`src/rtl/apb_slave_mem.sv`:
```
// apb_slave_mem: APB3 completer that fronts a word-addressed register memory.
// A fixed number of wait states can be inserted before each transfer completes.
//
// Optional feature macro: APB_SLAVE_PSLVERR_EN
//   defined   -> misaligned or out-of-range addresses are flagged. Errored writes
//                are dropped, errored reads return 0, and PSLVERR=1 on completion.
//   undefined -> PSLVERR is tied 0. Addresses alias modulo MEM_DEPTH words.
//
// Ports:
//   PCLK     in   bus clock, all logic on rising edge
//   PRESETn  in   synchronous active-low reset (also clears the memory)
//   PSEL     in   completer select
//   PENABLE  in   access phase
//   PADDR    in   byte address
//   PWRITE   in   1 = write, 0 = read
//   PWDATA   in   write data
//   PRDATA   out  read data, loaded at the setup edge
//   PREADY   out  transfer completes this cycle
//   PSLVERR  out  error on completing transfer (only with PREADY=1)
module apb_slave_mem #(
  parameter int ADDR_WIDTH  = 32,
  parameter int DATA_WIDTH  = 32,
  parameter int MEM_DEPTH   = 16,
  parameter int WAIT_STATES = 0
) (
  input  logic                  PCLK,
  input  logic                  PRESETn,
  input  logic                  PSEL,
  input  logic                  PENABLE,
  input  logic [ADDR_WIDTH-1:0] PADDR,
  input  logic                  PWRITE,
  input  logic [DATA_WIDTH-1:0] PWDATA,
  output logic [DATA_WIDTH-1:0] PRDATA,
  output logic                  PREADY,
  output logic                  PSLVERR
);

  localparam int         IDX_W = $clog2(MEM_DEPTH);
  localparam logic [3:0] WS    = 4'(WAIT_STATES);

  typedef enum logic {S_IDLE, S_ACCESS} state_t;

  state_t                r_state, w_next;
  logic [3:0]            r_cnt;
  logic [IDX_W-1:0]      r_idx;
  logic                  r_write;
  logic [DATA_WIDTH-1:0] r_wdata;
  logic                  r_err;
  logic [DATA_WIDTH-1:0] r_rdata;
  logic [DATA_WIDTH-1:0] r_mem [MEM_DEPTH];

  logic                  w_setup;
  logic                  w_ready;
  logic                  w_done;
  logic [IDX_W-1:0]      w_idx;
  logic                  w_addr_err;

  // A setup cycle is only accepted from IDLE; PSEL+PENABLE without a
  // preceding setup leaves the FSM idle.
  assign w_setup = (r_state == S_IDLE) && PSEL && !PENABLE;
  // Ready is decoded from registered state only, never from PADDR.
  assign w_ready = (r_state == S_ACCESS) && (r_cnt == WS);
  assign w_done  = w_ready && PSEL && PENABLE;
  assign w_idx   = PADDR[IDX_W+1:2];

`ifdef APB_SLAVE_PSLVERR_EN
  // Upper bits nonzero <=> PADDR >= MEM_DEPTH*4.
  assign w_addr_err = (PADDR[1:0] != 2'b00) || (|PADDR[ADDR_WIDTH-1:IDX_W+2]);
  assign PSLVERR    = w_ready && r_err;
`else
  logic w_unused;
  assign w_unused   = ^{PADDR[ADDR_WIDTH-1:IDX_W+2], PADDR[1:0]};
  assign w_addr_err = 1'b0;
  assign PSLVERR    = 1'b0;
`endif

  assign PREADY = w_ready;
  assign PRDATA = r_rdata;

  // FSM state register
  always_ff @(posedge PCLK) begin
    if (!PRESETn) r_state <= S_IDLE;
    else          r_state <= w_next;
  end

  // FSM next state
  always_comb begin
    w_next = r_state;
    case (r_state)
      S_IDLE:   if (w_setup) w_next = S_ACCESS;
      S_ACCESS: begin
        if (!PSEL)                   w_next = S_IDLE;  // abort, nothing committed
        else if (PENABLE && w_ready) w_next = S_IDLE;
      end
      default:  w_next = S_IDLE;
    endcase
  end

  // Datapath: transfer latch, wait counter, read data, memory
  always_ff @(posedge PCLK) begin
    if (!PRESETn) begin
      r_cnt   <= '0;
      r_idx   <= '0;
      r_write <= 1'b0;
      r_wdata <= '0;
      r_err   <= 1'b0;
      r_rdata <= '0;
      for (int i = 0; i < MEM_DEPTH; i++) r_mem[i] <= '0;
    end else begin
      if (w_setup) begin
        r_idx   <= w_idx;
        r_write <= PWRITE;
        r_wdata <= PWDATA;
        r_err   <= w_addr_err;
        r_cnt   <= '0;
        // Read data is captured at setup so it is stable through the wait states.
        r_rdata <= w_addr_err ? '0 : r_mem[w_idx];
      end else if ((r_state == S_ACCESS) && !w_ready) begin
        r_cnt <= r_cnt + 4'd1;
      end
      if (w_done && r_write && !r_err) r_mem[r_idx] <= r_wdata;
    end
  end

endmodule

```
`config.mk`:
```
export PLATFORM = asap7
export DESIGN_NAME = apb_slave_mem
export DESIGN_NICKNAME = d
export VERILOG_FILES = /design/src/rtl/apb_slave_mem.sv
export SDC_FILE = /design/constraint.sdc
export NUM_CORES = 1
export LEC_CHECK = 0
export ABC_AREA = 1
export BUFFER_PORTS_ARGS = -buffer_cell BUFx2_ASAP7_75t_R
export CAP_MARGIN = 20
export CELL_PAD_IN_SITES_DETAIL_PLACEMENT = 0
export CELL_PAD_IN_SITES_GLOBAL_PLACEMENT = 1
export CORE_ASPECT_RATIO = 1.4
export CORE_UTILIZATION = 45
export CORNER = BC
export DETAILED_ROUTE_END_ITERATION = 7
export GPL_TIMING_DRIVEN = 1
export PLACE_DENSITY = 0.8
export SLEW_MARGIN = 20
export SYNTH_ARGS = -nofsm -noshare
export SYNTH_HDL_FRONTEND = slang
export SYNTH_SLANG_ARGS = --single-unit
```
`constraint.sdc`:
```
# times in ps, capacitances in fF
create_clock -name PCLK -period 320 [get_ports PCLK]
set_input_delay 64 -clock PCLK [delete_from_list [all_inputs] [get_ports PCLK]]
set_output_delay 64 -clock PCLK [all_outputs]
set_load 0.5 [all_outputs]
```
# [Word-level counts from Yosys, hierarchy flattened]
# Memories as Yosys holds them, arrays and structs flattened. A register that Yosys moved wholly into a read port is not among the register bits.
# Cells that the tools add are included.
[totals] input_bits=69 memories=1 ff_bits=42 output_inout_bits=34 wordCells=34 ram_bits=512
[mem_list] memory="r_mem" depth=16 width=32 read_ports=1 rd_clocked_by_memory_dff=1 write_ports=16 line="50" source="logic [DATA_WIDTH-1:0] r_mem [MEM_DEPTH];"
[op_classes] muxes=11 n_reduce_logical=14 n_addsub=1 bitwise=2
[ops] operator="2-to-1 mux 32 bit" n=1
[ops] operator="OR reduction 32 bit" n=1
[ops] operator="logical AND 1 bit" n=8
[ops] operator="2-to-1 mux 1 bit" n=8
[ops] operator="adder 4 x 1 -> 4 bit (second input constant)" n=1
[ops] operator="zero test 4 bit" n=1
[ops] operator="2-to-1 mux 4 bit" n=1
[ops] operator="zero test 1 bit" n=3
[ops] operator="NOT 1 bit" n=2
[ops] operator="case mux 1 bit (2 select lines)" n=1
[ops] operator="OR reduction 2 bit" n=1

# [Logic depth before layout (Yosys ltp)]
# Gate-level depths: netlist (run 1).
[logic_depth] depth_word=10 depth_mapped=10

# [Worst setup path before layout (run 1)]
# No wires, ideal clock.
[synth_path] path_type="input to register" startpoint="input PRESETn" endpoint="memory r_mem[4][18]" setup_ps=14.4 n_path_buf=3 stages=10 arrival_time_ps=205.2 setup_slack_ps=100.4 required_ps=305.6 path_cell_list="BUFx4f -> NAND2x2 -> NOR2x2 -> INVx3 -> NOR2x2 -> BUFx12f -> NAND2x2 -> OAI21x1 -> BUFx6f -> OAI21x1"
[synth_rtl] element="start, declared" line="27" source="input logic PRESETn,"
[synth_rtl] element="end, declared" line="50"

==> run summary, run 1 <==
Worst Hold Depth = 2
Core Region = 994 µm²
pin slew with the least headroom to its limit = 186 ps
total wire length = 11700 µm
Max Clock Skew = 11.1 ps
# diodes = 0
vias in the first global route = 27299
Tmin final = 281 ps
top cells by area, synth = DFFHQNx1 (38%), OAI21x1 (16%), NAND3x1 (13%)
synth unique cells = 28
port buffer count = 73
Fmax achieved = 3.56 GHz
critical path class = reg2reg
Post-Syn Area = 450 µm²
gr usage total = 12.2%
Final Hold Vio Count = 0
H-tree depth = 1
worst r2r path cells = 8
PD cells = 12000 nW/µm²
CP Data Required Time = 381 ps
clock-pin slew of the registers on the worst-case setup and hold paths = 16 ps
crit-path max FO = 28
commonest cells after routing, fill and taps aside = OAI21x1 (614), DFFHQNx1 (586), NAND2x1 (373), NAND3x1 (353), AOI21x1 (321)
Final nets = 3249
outcome = complete, no violations
Slowest cell on crit path = DFFHQNx1
area share of the leading cell type in the synthesized netlist = 37.9%
DRC = 0
Final HPWL DP = 7640 µm
Die Area = 1130 µm²
Initial Util = 45.3%
Post-DP Area = 453 µm²
largest net degree at the start of global routing = 70
Post-CTS Resized = 0
syn nets = 3290
Worst-Skew Late Latency = 80 ps
Max clock buf depth = 3
Root Buffer = BUFx8
io pins = 103
leading area contributor after synthesis = DFFHQNx1
final slew viol count = 0
Max Cap Viol = 0
Mean Syn Cell Area = 0.140 µm²
Post-Syn Instances = 3221
Via density = 8.36
Routed Antenna Nets = 0
Fin Hold WS = 4.96 ps
Fin Setup TNS = 0 ps
cell breakdown of the critical path = NAND2x1 > NOR2x1 > NAND2x2 > NOR2x2 > NAND2x1 > OAI21x1 > BUFx6f > OAI21x1
drt first pass iters = 4
Final Wtd Congestion = 0.584
Avg WL per Cell = 3.29 µm
Yosys Warn Count = 1
sequential share of the synthesized area = 37.9%
grt ovf = 0
share of cells above drive strength 1 = 16.3%
post-CTS setup buffers = 0
# setup viols final = 0
post-layout instance area = 467 µm²
dpl cells = 3470
fin cells = 3547
kind of cell adding the most delay to the critical path = simple AND/OR/NAND/NOR gates
leakage = 278 nW
global-route wire length before repair = 16900 µm
cts hold-fix bufs = 24
Layout area overhead = 3.78%
startpoint types = register
Max IR drop VDD = 0.00652 V
die height = 39.4 µm
Hold WC Path Type = in2reg
DR vias = 29638
Slew headroom = 41.9%
Num CTS Buffers = 29
CP Buf/Inv Count = 1
row count = 138
DR iter-0 viols = 475
die span in x = 28.7 µm
Critical Path AT = 342 ps
CTS tree = done
most common cell after layout, fill and taps aside = OAI21x1
Crit. path cell count = 8
RSZ-0062 raised after global routing = false
Critical Path Sink Type = register
Largest stage delay, worst path = 46 ps
clock sinks = 586
post-synthesis register bit count = 586
period utilization = 87.8%
## metrics by stage
step / total power, mW / setup slack (ps) / util [%]
after floorplan: 3.53 / 100 / -
after global placement: 3.64 / 21.8 / 45.6
after global routing: 5.71 / 32.8 / 47.0
after CTS: 5.62 / 46.1 / 47.0
final: 5.62 / 39.2 / 47.0
after detailed placement: 3.64 / 19.4 / 45.6
## registers in the layout, summed over array words and instances, names as in the netlist
name and flops:
PRDATA 32, r_cnt 4, r_idx 4, r_mem 512
r_state 1, r_wdata 32, r_write 1
## worst register-to-register path, delay by kind of cell, from the launching register on
kind | cells | stage delay (ps)
buf+inv | 1 | 26
flops | 1 | 46
simple gates | 5 | 129
compound gates | 2 | 61
## layer usage
layer / track usage, % / vias up / wire length (µm)
M6: 0 / 0 / 0
M2: 26.2 / 17200 / 3980
M1: - / 10638 / -
M7: 0 / - / 0
M3: 28.7 / 1639 / 6450
M4: 1.33 / 161 / 971
M5: 1.94 / 0 / 255
## synthesized netlist by cell type
cell type and instances:
NAND3x1 353, NAND2x1 373, BUFx12f 10, OA21x2 76, AOI21x1 321, AND3x1 11
BUFx6f 36, NAND2x2 10, BUFx5 1, NOR2x2 3, NOR3x1 27, AND2x2 129
NOR2x1 17, BUFx2 194, TIELOx1 1, NOR3x2 1, INVx2 2, DFFHQNx1 586
XOR2x2 1, AO21x1 162, OA211x2 3, BUFx4 2, BUFx3 48, INVx1 222
BUFx4f 14, AND2x4 3, INVx3 1, OAI21x1 614
## cells by family (layout without fill, tap and decap cells)
group           count (synthesis)  in the layout  share of synthesized area (%)
compound gates               1176           1176                           29.2
simple gates                  927            927                           24.4
flops                         586            586                           37.9
buf+inv                       530            510                           8.45
other cells                     1              1                        0.00971
xor+xnor                        1              1                         0.0356
## layout make-up
cell class              count  area (µm²)
multi-input cells        2104         242
repair buffers            233        22.1
flip-flops and latches    586         171
clock inverters             5       0.394
tie cells                   1      0.0437
clock buffers              47        12.1
fillers                  4783         526
well taps                 346        10.1
inverters                 225        10.0
## where the power goes
part | internal [mW] | switching (mW)
Combinational | 0.233 | 0.505
Clock | 1.07 | 0.990
Sequential | 2.78 | 0.0334
Total | 4.09 | 1.53
## path summary, 6_finish.rpt
check                                     end           from  slack [ps]
worst min register to register  r_mem[10][17]  r_mem[10][17]          34
worst min-delay path               r_wdata[4]      PWDATA[4]           5
worst max register to register   r_mem[9][15]       r_cnt[2]          39
worst max-delay path             r_mem[9][15]       r_cnt[2]          39
Note: power is estimated with default switching activity, not from simulation.
==> run 2, diff against run 1 <==
--- a/config.mk
+++ b/config.mk
@@ -16,6 +16,7 @@
 export DETAILED_ROUTE_END_ITERATION = 7
 export GPL_TIMING_DRIVEN = 1
 export PLACE_DENSITY = 0.8
+export SETUP_SLACK_MARGIN = 50.0
 export SLEW_MARGIN = 20
 export SYNTH_ARGS = -nofsm -noshare
 export SYNTH_HDL_FRONTEND = slang
==> run 2 against run 1 <==
Worst hold slack worse by 0.26 ps. Critical path type unchanged. Routed wire length hardly changed. Clock-buffer cell count stayed put. Sequential share of layout area hardly changed. Cell area hardly changed.
==> run summary, run 2 (synthesis gave the netlist of run 1 again) <==
largest reg by FF count = r_mem
wl on M2 = 3990 µm
M2 Track Usage GR = 26.2%
Hold WC Path Type = in2reg
Max Clock Skew = 10.9 ps
outcome = complete, no violations
gr usage total = 12.2%
io pins = 103
Layout area overhead = 3.84%
Largest stage delay, worst path = 46 ps
RSZ-0062 raised after global routing = true
Slowest cell on crit path = NAND2x2
Initial Util = 45.3%
Via density = 8.34
Avg WL per Cell = 3.29 µm
max reg flops = 512
DR vias = 29608
Final Hold Vio Count = 0
leakage = 278 nW
grt ovf = 0
Max Cap Viol = 0
hold_sp = PWDATA[4]
Fmax achieved = 3.71 GHz
row count = 138
critical path startpoint = r_cnt[2]
Max clock buf depth = 3
Fin Setup TNS = 0 ps
final slew viol count = 0
Critical Path Sink Type = register
# setup viols final = 0
CTS tree = done
Max IR drop VDD = 0.00649 V
total wire length = 11700 µm
largest net degree at the start of global routing = 70
share of cells above drive strength 1 = 16.4%
drt first pass iters = 5
WL M4 = 971 µm
startpoint types = register
Worst-Skew Late Latency = 81 ps
cell breakdown of the critical path = NAND2x1 > NOR2x1 > NAND2x2 > NOR2x1 > NAND2x2 > BUFx3 > NAND3x1 > OAI21x1
DRC = 0
Critical Path AT = 332 ps
CP Data Required Time = 382 ps
critical path class = reg2reg
Crit. path cell count = 8
global route hottest layer = M3
routing usage on M3 = 28.8%
pin slew with the least headroom to its limit = 181 ps
Slew headroom = 43.3%
period utilization = 84.3%
CP Buf/Inv Count = 1
M3 WL = 6460 µm
Place WS = 19.4 ps
most common cell after layout, fill and taps aside = OAI21x1
H-tree depth = 1
global-route wire length before repair = 16900 µm
crit-path max FO = 9
Core Region = 994 µm²
Tmin final = 270 ps
Final HPWL DP = 7640 µm
Routed Antenna Nets = 0
commonest cells after routing, fill and taps aside = OAI21x1 (614), DFFHQNx1 (586), NAND2x1 (372), NAND3x1 (353), AOI21x1 (321)
grt M4 use = 1.34%
worst r2r dst = r_mem[7][16]
Final Wtd Congestion = 0.584
die span in x = 28.7 µm
vias in the first global route = 27287
PD cells = 12000 nW/µm²
clock-pin slew of the registers on the worst-case setup and hold paths = 15 ps
Final WS setup = 50.2 ps
DR iter-0 viols = 470
# diodes = 0
Fin Hold WS = 4.70 ps
clock sinks = 586
FF-to-FF Start = r_cnt[2]
worst r2r path cells = 8
port buffer count = 73
die height = 39.4 µm
reg2reg setup slack = 50 ps
Root Buffer = BUFx8
Die Area = 1130 µm²
Final nets = 3251
kind of cell adding the most delay to the critical path = simple AND/OR/NAND/NOR gates
CP endpoint = r_mem[7][16]
Num CTS Buffers = 29
-- run 2: metal layers --
metal | share of wire [%] | up-vias
M1 | - | 10643
M2 | 34 | 17082
M3 | 55 | 1718
M4 | 8.3 | 165
M5 | 2.1 | 0
M6 | 0 | 0
M7 | 0 | -
-- run 2: worst min path at each step --
| stage | end | slack (ps) | cells past startpoint |
|---|---|---|---|
| after floorplan | r_mem[10][10] | 33 | 1 |
| after global placement | r_mem[9][12] | 34 | 1 |
| after detailed placement | r_mem[6][26] | 34 | 1 |
| after CTS | r_wdata[23] | 0.8 | 2 |
| after global routing | r_wdata[4] | 2 | 2 |
| final | r_wdata[4] | 5 | 2 |
-- run 2: stage by stage --
step                      area [µm²]  power [mW]  std cells  util (%)
after floorplan                  450        3.53       3221         -
after global placement           453        3.64       3470      45.6
after detailed placement         453        3.64       3470      45.6
after CTS                        467        5.62       3546      47.0
after global routing             468        5.71       3549      47.1
final                            468        5.62       3549      47.1
-- run 2: timing repair --
action,in CTS,in global routing
cloned,0,1
endpoints found under the hold margin,24,1
setup buffers,0,1
hold buffers,24,1
gates resized for setup,1,0
setup endpoints to repair,7,41
pin swaps,0,1
-- run 2: cell type report --
cell class	count	area, µm²
Inverter	225	10.0
Tap cell	346	10.1
Timing Repair Buffer	234	22.2
Clock inverter	5	0.394
Tie cell	1	0.0437
Multi-Input combinational cell	2105	242
Fill cell	4780	526
Clock buffer	47	12.1
Sequential cell	586	171
-- run 2: power by group --
part / total (mW) / internal (mW) / switching [mW] / leakage [nW]
clock: 2.06 / 1.07 / 0.989 / 12.2
combinational: 0.738 / 0.233 / 0.506 / 169
sequential: 2.82 / 2.78 / 0.0335 / 96.5
total: 5.62 / 4.09 / 1.53 / 278
==> run 3, diff against run 2 <==
--- a/config.mk
+++ b/config.mk
@@ -5,7 +5,7 @@
 export SDC_FILE = /design/constraint.sdc
 export NUM_CORES = 1
 export LEC_CHECK = 0
-export ABC_AREA = 1
+export ABC_AREA = 0
 export BUFFER_PORTS_ARGS = -buffer_cell BUFx2_ASAP7_75t_R
 export CAP_MARGIN = 20
 export CELL_PAD_IN_SITES_DETAIL_PLACEMENT = 0
@@ -15,7 +15,7 @@
 export CORNER = BC
 export DETAILED_ROUTE_END_ITERATION = 7
 export GPL_TIMING_DRIVEN = 1
-export PLACE_DENSITY = 0.8
+export PLACE_DENSITY = 0.81
 export SETUP_SLACK_MARGIN = 50.0
 export SLEW_MARGIN = 20
 export SYNTH_ARGS = -nofsm -noshare
==> constraint.sdc (replaced) <==
# times in ps, capacitances in fF
create_clock -name PCLK -period 270 [get_ports PCLK]
set_input_delay 54 -clock PCLK [delete_from_list [all_inputs] [get_ports PCLK]]
set_output_delay 54 -clock PCLK [all_outputs]
set_load 0.5 [all_outputs]
==> run 3 against run 2 <==
Sequential power grew 19%. Power up 15%. Fmax increased by 12%. Sequential share of layout area up 2.4 points. Final cell count shrank 2.5%. Die area shrank 11%. Synthesized cell count decreased by 4.2%. Worst setup slack worse by 21 ps. Largest power group unchanged.
==> run summary, run 3 <==
outcome = complete, no violations
port buffer count = 73
Yosys Warn Count = 1
Final Wtd Congestion = 0.586
clock-pin slew of the registers on the worst-case setup and hold paths = 20 ps
Critical Path Sink Type = register
# setup viols final = 0
Critical Path AT = 302 ps
Final Hold Vio Count = 0
largest net degree at the start of global routing = 93
die height = 37.1 µm
# diodes = 0
CTS tree = done
synth cell count leaders = DFFHQNx1 (586), INVx1 (330), AO21x1 (325)
clock sinks = 586
sequential share of the synthesized area = 43.1%
Post-Syn Instances = 3087
Num CTS Buffers = 28
RSZ-0062 raised after global routing = true
Routed Antenna Nets = 0
ys flop type = DFFHQNx1
fin cells = 3462
Avg WL per Cell = 3.58 µm
CP Data Required Time = 331 ps
Via density = 8.95
asr flop ratio synth = 0%
share of cells above drive strength 1 = 26.4%
Mean Syn Cell Area = 0.129 µm²
Design Power = 6.46 mW
PD cells = 14700 nW/µm²
largest reg by FF count = r_mem
top cells by area, synth = DFFHQNx1 (43%), OA211x2 (8.3%), OAI21x1 (7.6%)
DR iter-0 viols = 1056
most frequent cell after synthesis = DFFHQNx1
Final HPWL DP = 6720 µm
synth unique cells = 29
total wire length = 12400 µm
Post-Syn Area = 397 µm²
Final nets = 3252
Root Buffer = BUFx8
io pins = 103
grt ovf = 0
DRC = 0
startpoint types = register
post-layout instance area = 439 µm²
syn nets = 3156
fillers = 4066
max reg flops = 512
die span in x = 27.1 µm
post-synthesis register bit count = 586
Max Cap Viol = 0
gr usage total = 13.5%
Fin Hold WS = 7.55 ps
area share of the leading cell type in the synthesized netlist = 43.1%
critical path class = reg2reg
DR vias = 31000
Post-DP Area = 400 µm²
row count = 129
leading area contributor after synthesis = DFFHQNx1
period utilization = 89.3%
leakage = 324 nW
pin slew with the least headroom to its limit = 236 ps
Tmin final = 241 ps
Max clock buf depth = 3
final slew viol count = 0
drt first pass iters = 4
commonest cells after routing, fill and taps aside = DFFHQNx1 (585), INVx1 (327), AO21x1 (325), OR3x1 (288), OA211x2 (282)
vias in the first global route = 26397
Fmax achieved = 4.15 GHz
Layout area overhead = 10.7%
Core Region = 873 µm²
most common cell after layout, fill and taps aside = DFFHQNx1
Max Clock Skew = 8.79 ps
global-route wire length before repair = 16600 µm
H-tree depth = 1
Slew headroom = 26.4%
Fin Setup TNS = 0 ps
Initial Util = 45.5%
Worst-Skew Late Latency = 79 ps
dpl cells = 3250
Hold WC Path Type = in2reg
Die Area = 1010 µm²
crit-path max FO = 7
Max IR drop VDD = 0.00732 V
## run 3: worst paths after layout
kind	depth (start not counted)	end	from	slack, ps
hold reg to reg	2	r_mem[5][30]	r_mem[5][30]	44
setup / recovery	8	r_mem[4][2]	r_cnt[3]	29
hold / removal	3	r_wdata[27]	PWDATA[27]	8
setup reg to reg	8	r_mem[4][2]	r_cnt[3]	29
## run 3: cell type report
cell class              instances  area (µm²)  area share [%]
tie cells                       1      0.0437         0.00996
flip-flops and latches        586         171            38.9
repair buffers                341        41.6            9.47
inverters                     330        14.5            3.30
clock buffers                  50        13.4            3.04
multi-input cells            1895         191            43.5
clock inverters                 1      0.0729          0.0166
well taps                     258        7.52            1.71
## run 3: report_power, final
group	total, mW	internal [mW]	leakage [nW]	switching [mW]
combinational	0.544	0.220	214	0.324
clock	2.56	1.40	13.2	1.16
sequential	3.36	3.30	96.6	0.0589
total	6.46	4.92	324	1.55
## run 3: worst max-delay path: stages, from the launching register on
cell and delay [ps]:
DFFHQNx1 41, AND4x2 31, AND5x2 36, BUFx6f 21, BUFx12f 15, NAND3x2 19
BUFx6f 23, BUFx6f 17, OAI21x1 9
## run 3: kinds of logic (layout without fill, tap and decap cells)
family / after synthesis / after routing / share of synthesized area [%]
compound gates: 926 / 926 / 24.6
xor+xnor: 1 / 1 / 0.0404
buf+inv: 625 / 722 / 9.92
flops: 586 / 586 / 43.1
other cells: 1 / 1 / 0.0110
simple gates: 948 / 968 / 22.3
## run 3: per-layer routing
metal  wire length [µm]  global-route usage, %  vias to the layer above
M7                    0                  0.225                        -
M6                    0                 0.0186                        0
M5                  486                   3.18                        2
M4                 1820                   3.15                      339
M3                 6370                   29.7                     2854
M2                 3730                   28.9                    17032
M1                    -                      -                    10773
## run 3: stage by stage
stage / setup slack (ps) / util, %
after floorplan: 50.5 / -
after global placement: 6.65 / 45.8
after detailed placement: 5.71 / 45.8
after CTS: 30.3 / 49.0
after global routing: 27.8 / 50.3
final: 28.9 / 50.3
## run 3: timing repair
item	in CTS	in global routing
endpoints found under the hold margin	3	0
pin swaps	97	125
hold buffers	3	0
cloned	35	31
gates resized for setup	140	103
setup buffers	45	47
endpoints found under the setup margin	511	472
